`src/rtl/ctrl_pipe_regs_if.sv`:
```
// ctrl_pipe_regs_if
// Purpose: groups the control-pipeline connections into one bundle.
//   The master side is the control unit / hazard unit (drives ID controls
//   and hazard requests). The slave side is the pipeline register block
//   (returns the EX/MEM/WB stage controls and the debug counters).
// Signals:
//   id_ex_ctrl, id_mem_ctrl, id_wb_ctrl, id_valid : decoded bundle at ID
//   bubble, flush, freeze                         : hazard requests
//   ex_*, mem_*, wb_*                             : per-stage controls/valids
//   bubble_cnt, flush_cnt                         : saturating hazard counters
interface ctrl_pipe_regs_if #(
  parameter int EX_W  = 4,
  parameter int MEM_W = 3,
  parameter int WB_W  = 2,
  parameter int CNT_W = 8
);
  logic [EX_W-1:0]  id_ex_ctrl;
  logic [MEM_W-1:0] id_mem_ctrl;
  logic [WB_W-1:0]  id_wb_ctrl;
  logic             id_valid;
  logic             bubble;
  logic             flush;
  logic             freeze;

  logic [EX_W-1:0]  ex_ex_ctrl;
  logic [MEM_W-1:0] ex_mem_ctrl;
  logic [WB_W-1:0]  ex_wb_ctrl;
  logic             ex_valid;
  logic [MEM_W-1:0] mem_mem_ctrl;
  logic [WB_W-1:0]  mem_wb_ctrl;
  logic             mem_valid;
  logic [WB_W-1:0]  wb_wb_ctrl;
  logic             wb_valid;
  logic [CNT_W-1:0] bubble_cnt;
  logic [CNT_W-1:0] flush_cnt;

  // Control/hazard side
  modport master (
    output id_ex_ctrl, id_mem_ctrl, id_wb_ctrl, id_valid,
    output bubble, flush, freeze,
    input  ex_ex_ctrl, ex_mem_ctrl, ex_wb_ctrl, ex_valid,
    input  mem_mem_ctrl, mem_wb_ctrl, mem_valid,
    input  wb_wb_ctrl, wb_valid,
    input  bubble_cnt, flush_cnt
  );

  // Pipeline register side
  modport slave (
    input  id_ex_ctrl, id_mem_ctrl, id_wb_ctrl, id_valid,
    input  bubble, flush, freeze,
    output ex_ex_ctrl, ex_mem_ctrl, ex_wb_ctrl, ex_valid,
    output mem_mem_ctrl, mem_wb_ctrl, mem_valid,
    output wb_wb_ctrl, wb_valid,
    output bubble_cnt, flush_cnt
  );
endinterface

```
`src/rtl/ctrl_pipe_regs.sv`:
```
// ctrl_pipe_regs
// Purpose: carries the decoded control bundle from ID through the EX, MEM
//   and WB stage registers, handling load-use bubbles, branch flushes and
//   global freeze, and keeps saturating bubble/flush counters for debug.
// Ports:
//   clk   : rising-edge clock
//   reset : synchronous, active-high; clears every stage and both counters
//   bus   : ctrl_pipe_regs_if slave modport (ID bundle and hazard requests
//           in, registered stage controls and counters out)
module ctrl_pipe_regs #(
  parameter int EX_W  = 4,
  parameter int MEM_W = 3,
  parameter int WB_W  = 2,
  parameter int CNT_W = 8
) (
  input  logic                  clk,
  input  logic                  reset,
  ctrl_pipe_regs_if.slave       bus
);

  logic [EX_W-1:0]  exExCtrl_q,   exExCtrl_d;
  logic [MEM_W-1:0] exMemCtrl_q,  exMemCtrl_d;
  logic [WB_W-1:0]  exWbCtrl_q,   exWbCtrl_d;
  logic             exValid_q,    exValid_d;
  logic [MEM_W-1:0] memMemCtrl_q, memMemCtrl_d;
  logic [WB_W-1:0]  memWbCtrl_q,  memWbCtrl_d;
  logic             memValid_q,   memValid_d;
  logic [WB_W-1:0]  wbWbCtrl_q,   wbWbCtrl_d;
  logic             wbValid_q,    wbValid_d;
  logic [CNT_W-1:0] bubbleCnt_q,  bubbleCnt_d;
  logic [CNT_W-1:0] flushCnt_q,   flushCnt_d;

  logic bubbleTaken;
  logic flushTaken;

  // Hazard priority: freeze masks everything, flush masks bubble.
  assign flushTaken  = !bus.freeze && bus.flush;
  assign bubbleTaken = !bus.freeze && !bus.flush && bus.bubble;

  // Next-state for all stage registers. Defaults hold the current value so
  // that freeze simply falls out of "nothing else assigned". Entries that
  // are not valid always carry zero controls, so the later stages can copy
  // fields without re-gating them.
  always_comb begin
    exExCtrl_d   = exExCtrl_q;
    exMemCtrl_d  = exMemCtrl_q;
    exWbCtrl_d   = exWbCtrl_q;
    exValid_d    = exValid_q;
    memMemCtrl_d = memMemCtrl_q;
    memWbCtrl_d  = memWbCtrl_q;
    memValid_d   = memValid_q;
    wbWbCtrl_d   = wbWbCtrl_q;
    wbValid_d    = wbValid_q;

    if (!bus.freeze) begin
      wbWbCtrl_d = memWbCtrl_q;
      wbValid_d  = memValid_q;

      if (flushTaken) begin
        memMemCtrl_d = '0;
        memWbCtrl_d  = '0;
        memValid_d   = 1'b0;
      end else begin
        memMemCtrl_d = exMemCtrl_q;
        memWbCtrl_d  = exWbCtrl_q;
        memValid_d   = exValid_q;
      end

      if (flushTaken || bubbleTaken || !bus.id_valid) begin
        exExCtrl_d  = '0;
        exMemCtrl_d = '0;
        exWbCtrl_d  = '0;
        exValid_d   = 1'b0;
      end else begin
        exExCtrl_d  = bus.id_ex_ctrl;
        exMemCtrl_d = bus.id_mem_ctrl;
        exWbCtrl_d  = bus.id_wb_ctrl;
        exValid_d   = 1'b1;
      end
    end
  end

  // Debug counters stick at all-ones instead of wrapping so that a long run
  // still reads as "at least this many".
  always_comb begin
    bubbleCnt_d = bubbleCnt_q;
    flushCnt_d  = flushCnt_q;
    if (bubbleTaken && (bubbleCnt_q != '1)) begin
      bubbleCnt_d = bubbleCnt_q + CNT_W'(1);
    end
    if (flushTaken && (flushCnt_q != '1)) begin
      flushCnt_d = flushCnt_q + CNT_W'(1);
    end
  end

  // State registers. Reset wins over every hazard input and wipes any
  // in-flight entries at the same edge.
  always_ff @(posedge clk) begin
    if (reset) begin
      exExCtrl_q   <= '0;
      exMemCtrl_q  <= '0;
      exWbCtrl_q   <= '0;
      exValid_q    <= 1'b0;
      memMemCtrl_q <= '0;
      memWbCtrl_q  <= '0;
      memValid_q   <= 1'b0;
      wbWbCtrl_q   <= '0;
      wbValid_q    <= 1'b0;
      bubbleCnt_q  <= '0;
      flushCnt_q   <= '0;
    end else begin
      exExCtrl_q   <= exExCtrl_d;
      exMemCtrl_q  <= exMemCtrl_d;
      exWbCtrl_q   <= exWbCtrl_d;
      exValid_q    <= exValid_d;
      memMemCtrl_q <= memMemCtrl_d;
      memWbCtrl_q  <= memWbCtrl_d;
      memValid_q   <= memValid_d;
      wbWbCtrl_q   <= wbWbCtrl_d;
      wbValid_q    <= wbValid_d;
      bubbleCnt_q  <= bubbleCnt_d;
      flushCnt_q   <= flushCnt_d;
    end
  end

  // Outputs come straight from the registers.
  assign bus.ex_ex_ctrl   = exExCtrl_q;
  assign bus.ex_mem_ctrl  = exMemCtrl_q;
  assign bus.ex_wb_ctrl   = exWbCtrl_q;
  assign bus.ex_valid     = exValid_q;
  assign bus.mem_mem_ctrl = memMemCtrl_q;
  assign bus.mem_wb_ctrl  = memWbCtrl_q;
  assign bus.mem_valid    = memValid_q;
  assign bus.wb_wb_ctrl   = wbWbCtrl_q;
  assign bus.wb_valid     = wbValid_q;
  assign bus.bubble_cnt   = bubbleCnt_q;
  assign bus.flush_cnt    = flushCnt_q;

endmodule
```
`src/flat_wrapper.sv`:
```
// flat-port wrapper written by rule: the top's interface ports become plain ports
module ctrl_pipe_regs_flat 
#(
  parameter int EX_W  = 4,
  parameter int MEM_W = 3,
  parameter int WB_W  = 2,
  parameter int CNT_W = 8
)
  (clk, reset, bus_id_ex_ctrl, bus_id_mem_ctrl, bus_id_wb_ctrl, bus_id_valid, bus_bubble, bus_flush, bus_freeze, bus_ex_ex_ctrl, bus_ex_mem_ctrl, bus_ex_wb_ctrl, bus_ex_valid, bus_mem_mem_ctrl, bus_mem_wb_ctrl, bus_mem_valid, bus_wb_wb_ctrl, bus_wb_valid, bus_bubble_cnt, bus_flush_cnt);
  ctrl_pipe_regs_if #(.EX_W(EX_W), .MEM_W(MEM_W), .WB_W(WB_W), .CNT_W(CNT_W)) bus_i ();
  input  logic clk;
  input  logic reset;
  input wire logic [$bits(bus_i.id_ex_ctrl)-1:0] bus_id_ex_ctrl;
  input wire logic [$bits(bus_i.id_mem_ctrl)-1:0] bus_id_mem_ctrl;
  input wire logic [$bits(bus_i.id_wb_ctrl)-1:0] bus_id_wb_ctrl;
  input wire logic [$bits(bus_i.id_valid)-1:0] bus_id_valid;
  input wire logic [$bits(bus_i.bubble)-1:0] bus_bubble;
  input wire logic [$bits(bus_i.flush)-1:0] bus_flush;
  input wire logic [$bits(bus_i.freeze)-1:0] bus_freeze;
  output wire logic [$bits(bus_i.ex_ex_ctrl)-1:0] bus_ex_ex_ctrl;
  output wire logic [$bits(bus_i.ex_mem_ctrl)-1:0] bus_ex_mem_ctrl;
  output wire logic [$bits(bus_i.ex_wb_ctrl)-1:0] bus_ex_wb_ctrl;
  output wire logic [$bits(bus_i.ex_valid)-1:0] bus_ex_valid;
  output wire logic [$bits(bus_i.mem_mem_ctrl)-1:0] bus_mem_mem_ctrl;
  output wire logic [$bits(bus_i.mem_wb_ctrl)-1:0] bus_mem_wb_ctrl;
  output wire logic [$bits(bus_i.mem_valid)-1:0] bus_mem_valid;
  output wire logic [$bits(bus_i.wb_wb_ctrl)-1:0] bus_wb_wb_ctrl;
  output wire logic [$bits(bus_i.wb_valid)-1:0] bus_wb_valid;
  output wire logic [$bits(bus_i.bubble_cnt)-1:0] bus_bubble_cnt;
  output wire logic [$bits(bus_i.flush_cnt)-1:0] bus_flush_cnt;
  assign bus_i.id_ex_ctrl = bus_id_ex_ctrl;
  assign bus_i.id_mem_ctrl = bus_id_mem_ctrl;
  assign bus_i.id_wb_ctrl = bus_id_wb_ctrl;
  assign bus_i.id_valid = bus_id_valid;
  assign bus_i.bubble = bus_bubble;
  assign bus_i.flush = bus_flush;
  assign bus_i.freeze = bus_freeze;
  assign bus_ex_ex_ctrl = bus_i.ex_ex_ctrl;
  assign bus_ex_mem_ctrl = bus_i.ex_mem_ctrl;
  assign bus_ex_wb_ctrl = bus_i.ex_wb_ctrl;
  assign bus_ex_valid = bus_i.ex_valid;
  assign bus_mem_mem_ctrl = bus_i.mem_mem_ctrl;
  assign bus_mem_wb_ctrl = bus_i.mem_wb_ctrl;
  assign bus_mem_valid = bus_i.mem_valid;
  assign bus_wb_wb_ctrl = bus_i.wb_wb_ctrl;
  assign bus_wb_valid = bus_i.wb_valid;
  assign bus_bubble_cnt = bus_i.bubble_cnt;
  assign bus_flush_cnt = bus_i.flush_cnt;
  ctrl_pipe_regs #(.EX_W(EX_W), .MEM_W(MEM_W), .WB_W(WB_W), .CNT_W(CNT_W)) u_core (.clk(clk), .reset(reset), .bus(bus_i));
endmodule
```
`config.mk`:
```
export PLATFORM = asap7
export DESIGN_NAME = ctrl_pipe_regs_flat
export DESIGN_NICKNAME = d
export VERILOG_FILES = /design/src/rtl/ctrl_pipe_regs_if.sv /design/src/rtl/ctrl_pipe_regs.sv /design/src/flat_wrapper.sv
export SDC_FILE = /design/constraint.sdc
export NUM_CORES = 1
export LEC_CHECK = 0
export BUFFER_PORTS_ARGS = -buffer_cell BUFx2_ASAP7_75t_R
export CORE_AREA = 1 1 8.1 8.3
export CORNER = BC
export DETAILED_ROUTE_END_ITERATION = 7
export DIE_AREA = 0 0 9.1 9.3
export HOLD_SLACK_MARGIN = 2.0
export MAX_ROUTING_LAYER = M5
export PLACE_DENSITY = 0.83
export SYNTH_ARGS = -nofsm -noshare
export SYNTH_HDL_FRONTEND = slang
export SYNTH_SLANG_ARGS = --single-unit
```
`constraint.sdc`:
```
# times in ps, capacitances in fF
create_clock -name clk -period 170 [get_ports clk]
set_clock_uncertainty 10 [all_clocks]
set_input_delay 51 -clock clk [delete_from_list [all_inputs] [get_ports clk]]
set_output_delay 51 -clock clk [all_outputs]
set_load 1 [all_outputs]
```
After elaboration in Yosys (flattened, before gate mapping)
Cells that the tools add are included.
{"block": "totals", "rom_bits": 0, "register_bits": 35, "mem_bits_rw": 0, "mem_count": 0, "input_bits": 15, "wordCells": 32, "latch_bits": 0}
{"block": "classes", "div": 0, "add_sub_neg": 2, "n_eq_ne": 2, "n_mul": 0, "mux": 7, "order_cmp": 0, "n_shift": 0, "bitwise_logic": 0, "reduce_logical": 10}
{"cell": "adder 8 x 1 -> 8 bit, second input constant", "count": 2}
{"cell": "inequality test 8 bit, second input constant", "count": 2}
{"cell": "2-to-1 mux 3 bit", "count": 2}
{"cell": "logical AND 1 bit", "count": 5}
{"cell": "2-to-1 mux 2 bit", "count": 2}
{"cell": "2-to-1 mux 4 bit", "count": 1}
{"cell": "zero test 1 bit", "count": 3}
{"cell": "logical OR 1 bit", "count": 2}
{"cell": "2-to-1 mux 1 bit", "count": 2}

Logic depth before layout (Yosys ltp)
Gate-level depths: netlist of run 1.
{"block": "logic_depth", "depth_word": 6, "mapped_depth": 6}

Worst setup path after synthesis of run 1
OpenSTA, ideal clock, no wires.
{"block": "synth_path", "path_kind": "in2reg", "from": "in bus_flush", "to": "reg u_core.flushCnt_q[6] (netlist: u_core.bus.flush_cnt[6])", "slack_ps": -19.6, "setup_time_ps": 10.1, "t_arrival_ps": 169.5, "stages": 5, "cell_sequence": "BUFx6f -> INVx5 -> OR5x1 -> OR5x1 -> OA211x2"}
{"block": "synth_via", "elab_chain_cells": 2}
{"element": "start: declaration", "line_no": "flat_wrapper.sv:18", "source": "input wire logic [$bits(bus_i.flush)-1:0] bus_flush;"}
{"element": "logical AND 1 bit", "line_no": "ctrl_pipe_regs.sv:37", "source": "assign flushTaken = !bus.freeze && bus.flush;"}
{"element": "logical AND 1 bit", "line_no": "ctrl_pipe_regs.sv:91", "source": "if (flushTaken && (flushCnt_q != '1)) begin"}
{"element": "end signal: assignment", "line_no": "ctrl_pipe_regs.sv:122", "source": "flushCnt_q <= flushCnt_d;"}
{"element": "end: declaration", "line_no": "ctrl_pipe_regs.sv:31", "source": "logic [CNT_W-1:0] flushCnt_q, flushCnt_d;"}
Every way passes these cells.
A chain may end at the register's enable or synchronous reset.

Final worst setup path of run 1
{"block": "layout_path", "from": "reg u_core.bubbleCnt_q[0] (netlist: u_core.bus.bubble_cnt[0])", "to": "out bus_bubble_cnt[0]"}
{"element": "start: declaration", "line_no": "ctrl_pipe_regs.sv:30", "source": "logic [CNT_W-1:0] bubbleCnt_q, bubbleCnt_d;"}
{"element": "start signal: assignment", "line_no": "ctrl_pipe_regs.sv:121", "source": "bubbleCnt_q <= bubbleCnt_d;"}
{"element": "end: declaration", "line_no": "flat_wrapper.sv:29", "source": "output wire logic [$bits(bus_i.bubble_cnt)-1:0] bus_bubble_cnt;"}
No word-level cell between the ends.

==> metrics.log, run 1 <==
INFO  metric post-route-drc-count = 0
INFO  metric mappedNetlistNets = 200
INFO  metric clkSlewWorstSetupHoldPaths = 25 ps
INFO  metric stdcell_area = 34.2 um2
INFO  metric postLayoutCoreUtil = between 60 and 70%
INFO  metric worstSetupPathType = flop to output port
INFO  metric timing.reg2reg.worst_path_depth = 5
INFO  metric hold_violations = 0
INFO  metric synth.yosys.seq_area_share = 43.6%
INFO  metric place.gp.congestion = 0.579
INFO  metric clock_sinks = 35
INFO  metric drive_above_1_share = 57.5%
INFO  metric dp.final_hpwl = 361 um
INFO  metric wl_per_cell = approximately 1.5 um
INFO  metric leakagePower = 26.2 nW
INFO  metric hold_path_class = input pin to flop
INFO  metric finalWorstPathRequiredPeriod = 177 ps
INFO  metric vdd_ir_drop_max = 3.39 mV
INFO  metric largest_family_of_logic_cells_by_synthesized_area = simple AND/OR/NAND/NOR gates
INFO  metric grt_setup_unrepaired = yes
INFO  metric worst_setup_start_kind = flop
INFO  metric instance_area_at_placement = 29.7 um2
INFO  metric timing_worst_slew_pin_value = 47.2 ps
INFO  metric max_stage_delay = approximately 43 ps
INFO  metric cpLargestDelayFamily = flip-flops
INFO  metric n_antenna_cell = 0
INFO  metric final-setup-viol-count = 16
INFO  metric synth_simple_gate_area_share = approximately 24%
INFO  metric htree_num_levels = 2
INFO  metric switching_share = 26.2%
INFO  metric route.final.wire_length = between 500 and 600 um
INFO  metric critical_path.slowest_cell = DFFHQNx1
INFO  metric timing.fmax = 5.64 GHz
INFO  metric cp.depth = 3
INFO  metric grtUsageTotal = 10.1%
INFO  metric pwr-share-comb = 12.0%
INFO  metric cp_cell_sequence = BUFx3, INVx3, BUFx3
INFO  metric hold-path-endpoint = u_core.bus.ex_ex_ctrl[1]
INFO  metric worst_ep_required_time = 109 ps
INFO  metric ys_ff_latch = 35
INFO  metric sequentialPowerShare = 57.9%
INFO  metric power_density = 16,000 mW/mm2
INFO  metric layout-area-overhead-vs-synth = 45.8%
INFO  metric count_of_max_cap_constraint_violations = 0
INFO  metric whs_path_depth = 3
INFO  metric timing.final.crit_share = 104%
INFO  metric cellInternalPower = between 0.4 and 0.5 mW
INFO  metric worst-r2r-setup-slack = -6 ps
INFO  metric final_max_slew_viol_count = 0
INFO  metric floorplan.core_area = 49.7 um2
INFO  metric drt-m2-wl = 188 um
INFO  metric relSlewSlack = 85.3%
INFO  metric cts_root_buffer = BUFx2
INFO  metric numnets_final = 306
INFO  metric worst_r2r_endpoint = u_core.bus.bubble_cnt[1]
INFO  metric drt.antenna.violating_nets = 0
INFO  metric grt_max_degree = 24
INFO  metric cts_tree = done
INFO  metric synthesis.instances = between 150 and 200
INFO  metric critical_path_arrival = about 120 ps
INFO  metric outcome = finished, violations left
INFO  metric synth.avg_cell_area = about 0.13 um2
INFO  metric power.switching = 0.143 mW
INFO  metric average_vias_per_placed_instance = approximately 5.8
INFO  metric m4_wire_length = 56 um
INFO  metric postLayoutSetupSlackWorst = -7.26 ps
INFO  metric most_repeated_library_cell_on_the_critical_path = BUFx3
INFO  metric m3RoutedLength = ~240 um
INFO  metric hold-worst-slack = 24.0 ps
INFO  metric power = between 0.5 and 0.6 mW
INFO  metric ios = 50
INFO  metric timing.critical_path.fanout_max = 3
INFO  metric fp-row-count = 26
INFO  metric grt_first_pass_wirelength = between 800 and 900 um
INFO  metric buffer_ports.inserted = 49
INFO  metric drt-pass1-iter-count = 2
INFO  metric cp.buffers_inverters = 3
INFO  metric worst_r2r_startpoint = u_core.bus.bubble_cnt[1]
INFO  metric yosys_warnings = 1
INFO  metric grt_remaining_overflow = 0
INFO  metric die-width = 9.10 um
INFO  metric p_clk_share = 30.1%
INFO  metric synthesis.area = 23.4 um2
INFO  metric vias = approximately 2,000
INFO  metric inserted_clock_buffers = 5
INFO  metric synthDistinctLibCells = 25
INFO  metric drt_iter0_drc = 27
INFO  metric min_from = bus_id_ex_ctrl[1]
INFO  metric start_util = 47.2%
INFO  metric share_of_the_synthesized_netlist_area_taken_by_xor_and_xnor_gates = 0%
INFO  metric insertion_delay = around 38 ps
INFO  metric synth_fa_ha_area_share = 0%
INFO  metric floorplan.die_area = 84.6 um2
INFO  metric clock_path_buffers = 2
INFO  metric via_count_of_the_first_global_routing_pass = 1,931
INFO  metric timing.critical_path.to_type = output port
INFO  metric failed_checks = setup timing
INFO  metric die_y = 9.30 um
INFO  metric synth_compound_gate_area_share = 21.4%
-- synth_stat cells --
cell,n,share of area (%)
AND2x2,11,4.1
BUFx3,1,0.37
INVx1,39,7.3
OR2x4,1,0.50
AND4x1,1,0.44
AOI211x1,2,1.5
BUFx6f,1,0.62
DFFHQNx1,35,44
OR5x1,4,2.0
AND3x1,5,1.9
OR3x1,6,2.2
INVx5,1,0.44
OA211x2,8,4.0
AOI221x1,1,0.87
OR3x4,7,3.9
OR4x1,3,1.3
OR4x2,2,1.0
OA21x2,13,5.7
AOI21x1,4,2.0
AO22x1,9,5.0
OAI21x1,1,0.50
NAND2x1,7,2.6
BUFx2,6,1.9
NOR2x1,12,4.5
AO21x1,5,1.9
-- repair_timing --
action | in CTS | in global routing
pin swaps | 6 | 0
gates resized for setup | 19 | 18
setup endpoints to repair | 16 | 38
setup buffers | 24 | 16
hold buffers | 0 | 0
-- metrics by stage --
stage / setup slack [ps] / setup TNS (ps) / cells
2_1_floorplan: -10.2 / -12.1 / 185
3_3_place_gp: -16.3 / -353 / 298
3_5_place_dp: -15.8 / -357 / 298
4_1_cts: -9.66 / -45.3 / 328
5_1_grt: -12.3 / -156 / 344
6_report: -7.26 / -45.8 / 344
-- power by group through the flow --
stage          registers [mW]  clock network [mW]  logic (mW)
2_1_floorplan           0.330                   0      0.0350
3_3_place_gp            0.329                   0      0.0558
3_5_place_dp            0.329                   0      0.0561
4_1_cts                 0.316               0.165      0.0618
5_1_grt                 0.316               0.177      0.0687
6_report                0.316               0.164      0.0656
-- layer usage --
layer	up-vias	GRT usage [%]	part of all wire (%)
M7	-	-	0
M6	0	-	0
M5	0	3.05	4.3
M4	29	3.52	11
M3	107	14.8	48
M2	1019	16.7	37
M1	824	-	-
-- cell type report --
cell class	count	area [um2]
multi-input cells	102	10.8
well taps	52	1.52
flip-flops and latches	35	10.2
repair buffers	107	9.10
clock buffers	6	0.437
inverters	40	1.95
fillers	271	15.5
clock inverters	2	0.146
-- worst reg2reg max path, delay by kind of cell (launching register included) --
family / cells / stage delay, ps
AO/OA/AOI/OAI: 1 / 35
buffers and inverters: 1 / 16
flip-flops: 1 / 41
AND/OR/NAND/NOR: 3 / 68
-- cell usage in the layout, fill, tap and decap left out --
| cell | instances |
|---|---|
| OR2x4 | 1 |
| INVx2 | 8 |
| DFFHQNx1 | 35 |
| NAND2x1 | 6 |
| OR4x1 | 3 |
| OA211x2 | 8 |
| INVx3 | 3 |
| NOR2x1 | 12 |
| AND2x2 | 11 |
| OR4x2 | 2 |
| BUFx3 | 84 |
| OR3x1 | 6 |
| BUFx6f | 1 |
| OR3x4 | 7 |
| OR5x1 | 4 |
| OA21x2 | 13 |
| BUFx2 | 28 |
| AOI221x1 | 1 |
| NAND2x2 | 1 |
| AND4x1 | 1 |
| INVx1 | 30 |
| AOI21x1 | 4 |
| AO22x1 | 9 |
| AO21x1 | 5 |
| AOI211x1 | 2 |
| OAI21x1 | 1 |
| INVx5 | 1 |
| AND3x1 | 5 |
-- logic make-up (layout without fill, tap and decap cells) --
kind of cell | Yosys count | count (layout)
DFF | 35 | 35
buffers and inverters | 48 | 155
AOI/OAI and AO/OA | 43 | 43
and+or+nand+nor | 59 | 59
-- worst max-delay path by stage --
stage / start / end / slack [ps]
after floorplan: bus_flush / u_core.bus.flush_cnt[6] / -10
after global placement: bus_flush / u_core.bus.ex_wb_ctrl[0] / -16
after detailed placement: bus_flush / u_core.bus.flush_cnt[6] / -16
after CTS: u_core.bus.bubble_cnt[0] / bus_bubble_cnt[0] / -10
after global routing: u_core.bus.bubble_cnt[0] / bus_bubble_cnt[0] / -12
final: u_core.bus.bubble_cnt[0] / bus_bubble_cnt[0] / -7
-- registers in the layout, indices dropped and copies added, names as in the netlist --
| signal | flops |
|---|---|
| u_core.bus.wb_valid | 1 |
| u_core.bus.mem_valid | 1 |
| u_core.bus.mem_wb_ctrl | 2 |
| u_core.bus.flush_cnt | 8 |
| u_core.bus.wb_wb_ctrl | 2 |
| u_core.bus.ex_valid | 1 |
| u_core.bus.ex_mem_ctrl | 3 |
| u_core.bus.ex_wb_ctrl | 2 |
| u_core.bus.mem_mem_ctrl | 3 |
| u_core.bus.bubble_cnt | 8 |
| u_core.bus.ex_ex_ctrl | 4 |
Note: power is estimated with default switching activity, not from simulation.
==> inputs of run 2 (changes only) <==
--- a/config.mk
+++ b/config.mk
@@ -5,14 +5,15 @@
 export SDC_FILE = /design/constraint.sdc
 export NUM_CORES = 1
 export LEC_CHECK = 0
+export ABC_AREA = 1
 export BUFFER_PORTS_ARGS = -buffer_cell BUFx2_ASAP7_75t_R
-export CORE_AREA = 1 1 8.1 8.3
+export CORE_AREA = 1 1 8.4 8.6
 export CORNER = BC
 export DETAILED_ROUTE_END_ITERATION = 7
-export DIE_AREA = 0 0 9.1 9.3
+export DIE_AREA = 0 0 9.4 9.6
 export HOLD_SLACK_MARGIN = 2.0
 export MAX_ROUTING_LAYER = M5
-export PLACE_DENSITY = 0.83
+export PLACE_DENSITY = 0.84
 export SYNTH_ARGS = -nofsm -noshare
 export SYNTH_HDL_FRONTEND = slang
 export SYNTH_SLANG_ARGS = --single-unit
==> run 2 against run 1 <==
Compared with the run above:
- the flow still finishes with violations (setup timing)
- clock-buffer cell count unchanged
- flip-flop and latch count unchanged
- sequential power about the same
==> metrics.log, run 2 <==
INFO  metric outcome = finished, violations left
INFO  metric failed_checks = setup timing
INFO  metric critical_path.slowest_cell = DFFHQNx1
INFO  metric postLayoutSetupSlackWorst = -8.73 ps
INFO  metric fp-row-count = 27
INFO  metric via_count_of_the_first_global_routing_pass = 1,987
INFO  metric hold-worst-slack = approximately 10 ps
INFO  metric die-width = 9.40 um
INFO  metric buffer_ports.inserted = 49
INFO  metric drt.antenna.violating_nets = 0
INFO  metric start_util = 48.7%
INFO  metric average_vias_per_placed_instance = 5.54
INFO  metric insertion_delay = 40 ps
INFO  metric vdd_ir_drop_max = 4.04 mV
INFO  metric worst_ep_required_time = ~110 ps
INFO  metric synthesis.instances = 205
INFO  metric mappedNetlistNets = 220
INFO  metric finalWorstPathRequiredPeriod = about 180 ps
INFO  metric drive_above_1_share = a little under three fifths
INFO  metric inserted_clock_buffers = 5
INFO  metric timing.critical_path.to_type = output port
INFO  metric synth_ff_type = DFFHQNx1
INFO  metric grt_remaining_overflow = 0
INFO  metric clkSlewWorstSetupHoldPaths = 27 ps
INFO  metric grt_setup_unrepaired = yes
INFO  metric dp.final_hpwl = ~370 um
INFO  metric synthDistinctLibCells = 26
INFO  metric synth.yosys.seq_area_share = 39.1%
INFO  metric clock_sinks = 35
INFO  metric cts_root_buffer = BUFx2
INFO  metric yosys.area.top_type = DFFHQNx1
INFO  metric timing.critical_path.fanout_max = 2
INFO  metric floorplan.core_area = 53.5 um2
INFO  metric critical_path_arrival = 118 ps
INFO  metric drt_iter0_drc = 10
INFO  metric most_repeated_library_cell_on_the_critical_path = BUFx3
INFO  metric cts_hold_buf = 0
INFO  metric worst_r2r_endpoint = u_core.bus.bubble_cnt[6]
INFO  metric filler_cell_count = 279
INFO  metric postLayoutCoreUtil = between 70% and 80%
INFO  metric synthTopCellsByArea = DFFHQNx1 39%, NOR2x1 8.7%, INVx1 6.7%
INFO  metric leakagePower = 28.2 nW
INFO  metric worst-r2r-setup-slack = 4 ps
INFO  metric synthesis.area = 26.1 um2
INFO  metric timing.reg2reg.worst_path_depth = 7
INFO  metric use_m2 = 14.4%
INFO  metric floorplan.die_area = 90.2 um2
INFO  metric relSlewSlack = 81.9%
INFO  metric timing_worst_slew_pin_value = 58.0 ps
INFO  metric place_worst_setup_slack = -11.0 ps
INFO  metric hold_violations = 0
INFO  metric place.gp.congestion = 0.552
INFO  metric crit_path_from = u_core.bus.bubble_cnt[5]
INFO  metric vias = 2,100
INFO  metric grtUsageTotal = roughly 9.7%
INFO  metric hold_path_class = input pin to flop
INFO  metric cts_tree = done
INFO  metric htree_num_levels = 2
INFO  metric final_max_slew_viol_count = 0
INFO  metric yosysMostFrequentCell = INVx1
INFO  metric power = 0.616 mW
INFO  metric groute.layer.m3.usage = 16.1%
INFO  metric wl_per_cell = 1.41 um
INFO  metric finalSetupTns = -35.0 ps
INFO  metric postSynth.asyncResetShare = 0%
INFO  metric power_density = around 16,000 mW/mm2
INFO  metric numnets_final = 339
INFO  metric timing.fmax = 5.60 GHz
INFO  metric route.final.wire_length = 533 um
INFO  metric post-route-drc-count = 0
INFO  metric top_usage_layer = M3
INFO  metric synth.avg_cell_area = 0.127 um2
INFO  metric drt-pass1-iter-count = 3
INFO  metric layout.cells.most_common_list = 89 x BUFx3, 35 x DFFHQNx1, 32 x BUFx2
INFO  metric cp_cell_sequence = BUFx3, INVx2, BUFx3
INFO  metric worst_r2r_startpoint = u_core.bus.bubble_cnt[2]
INFO  metric worstSetupEndpoint = bus_bubble_cnt[5]
INFO  metric ys_ff_latch = 35
INFO  metric clock_path_buffers = 2
INFO  metric max_stage_delay = 43 ps
INFO  metric n_antenna_cell = 0
INFO  metric layout-area-overhead-vs-synth = 47.5%
INFO  metric grt_first_pass_wirelength = 846 um
INFO  metric ios = 50
INFO  metric mostFrequentLayoutCell = BUFx3
INFO  metric final-setup-viol-count = 5
INFO  metric yosys_warnings = 1
INFO  metric die_y = 9.60 um
INFO  metric count_of_max_cap_constraint_violations = 0
INFO  metric synth_top_cells_by_count = 40 x INVx1, 35 x DFFHQNx1, 26 x NOR2x1, 16 x NAND2x1, 11 x AOI21x1
INFO  metric worstSetupPathType = flop to output port
INFO  metric global_route.usage.m4 = 3.06%
INFO  metric worst_setup_start_kind = flop
INFO  metric share_of_the_synthesized_area_in_the_top_cell_type = 39.1%
INFO  metric grt_max_degree = 21
INFO  metric timing.final.crit_share = 105%
[run 2: cell count changes after synthesis, sizes merged, moves of 4 or more]
cell / change
OR4: -5
OR5: -4
XOR2: +5
OA21: -4
AOI21: +7
OA211: -5
OR3: -13
NOR2: +22
AOI22: +9
AND3: -4
OAI21: +8
NAND2: +12
INV: +4
AO22: -6
[run 2: per-stage QoR]
step	area, um2	std cells
6_report	38.5	379
5_1_grt	38.5	379
4_1_cts	36.5	363
3_5_place_dp	33.1	327
3_3_place_gp	33.1	327
2_1_floorplan	26.1	205
[run 2: logic make-up (layout without fill, tap and decap cells)]
family | after synthesis | count (layout) | share of synthesized area (%)
compound gates | 50 | 50 | 22.9
buf+inv | 50 | 170 | 9.50
simple gates | 65 | 65 | 25.3
xor+xnor | 5 | 5 | 3.13
flops | 35 | 35 | 39.1
[run 2: repair_timing]
action | 4_1_cts | 5_1_grt
resized for setup | 16 | 24
setup endpoints to repair | 17 | 31
pin swaps | 0 | 8
setup buffers | 30 | 17
[run 2: worst min path at each step]
stage	end	from	depth (start not counted)	slack, ps
finish	u_core.bus.ex_ex_ctrl[0]	bus_id_ex_ctrl[0]	3	10
CTS	u_core.bus.ex_mem_ctrl[0]	bus_id_mem_ctrl[0]	3	10
floorplan	u_core.bus.bubble_cnt[2]	u_core.bus.bubble_cnt[2]	1	29
global placement	u_core.bus.flush_cnt[2]	u_core.bus.flush_cnt[2]	1	30
detailed placement	u_core.bus.flush_cnt[2]	u_core.bus.flush_cnt[2]	1	30
global route	u_core.bus.ex_ex_ctrl[1]	bus_id_ex_ctrl[1]	3	9
[run 2: critical path, delay by kind of cell (launching register included)]
family	cells	cell delay [ps]
buffers and inverters	3	35
DFF	1	43
[run 2: power by group]
part           internal [mW]  total (mW)  switching, mW
sequential             0.316       0.318        0.00244
clock                 0.0880       0.206          0.118
combinational         0.0456      0.0920         0.0464
[run 2: per-layer routing]
layer  part of all wire, %  wire length [um]
M7                       0                 0
M6                       0                 0
M5                     4.9                26
M4                     8.3                44
M3                      53               282
M2                      33               178
[run 2: cell type report]
class | instances | area [um2] | area share, %
tap | 54 | 1.57 | 4.09
clock inverter | 2 | 0.175 | 0.455
multi-input combinational | 120 | 13.6 | 35.4
sequential | 35 | 10.2 | 26.5
clock buffer | 6 | 0.598 | 1.55
inverter | 44 | 2.23 | 5.80
timing repair buffer | 118 | 10.0 | 26.1
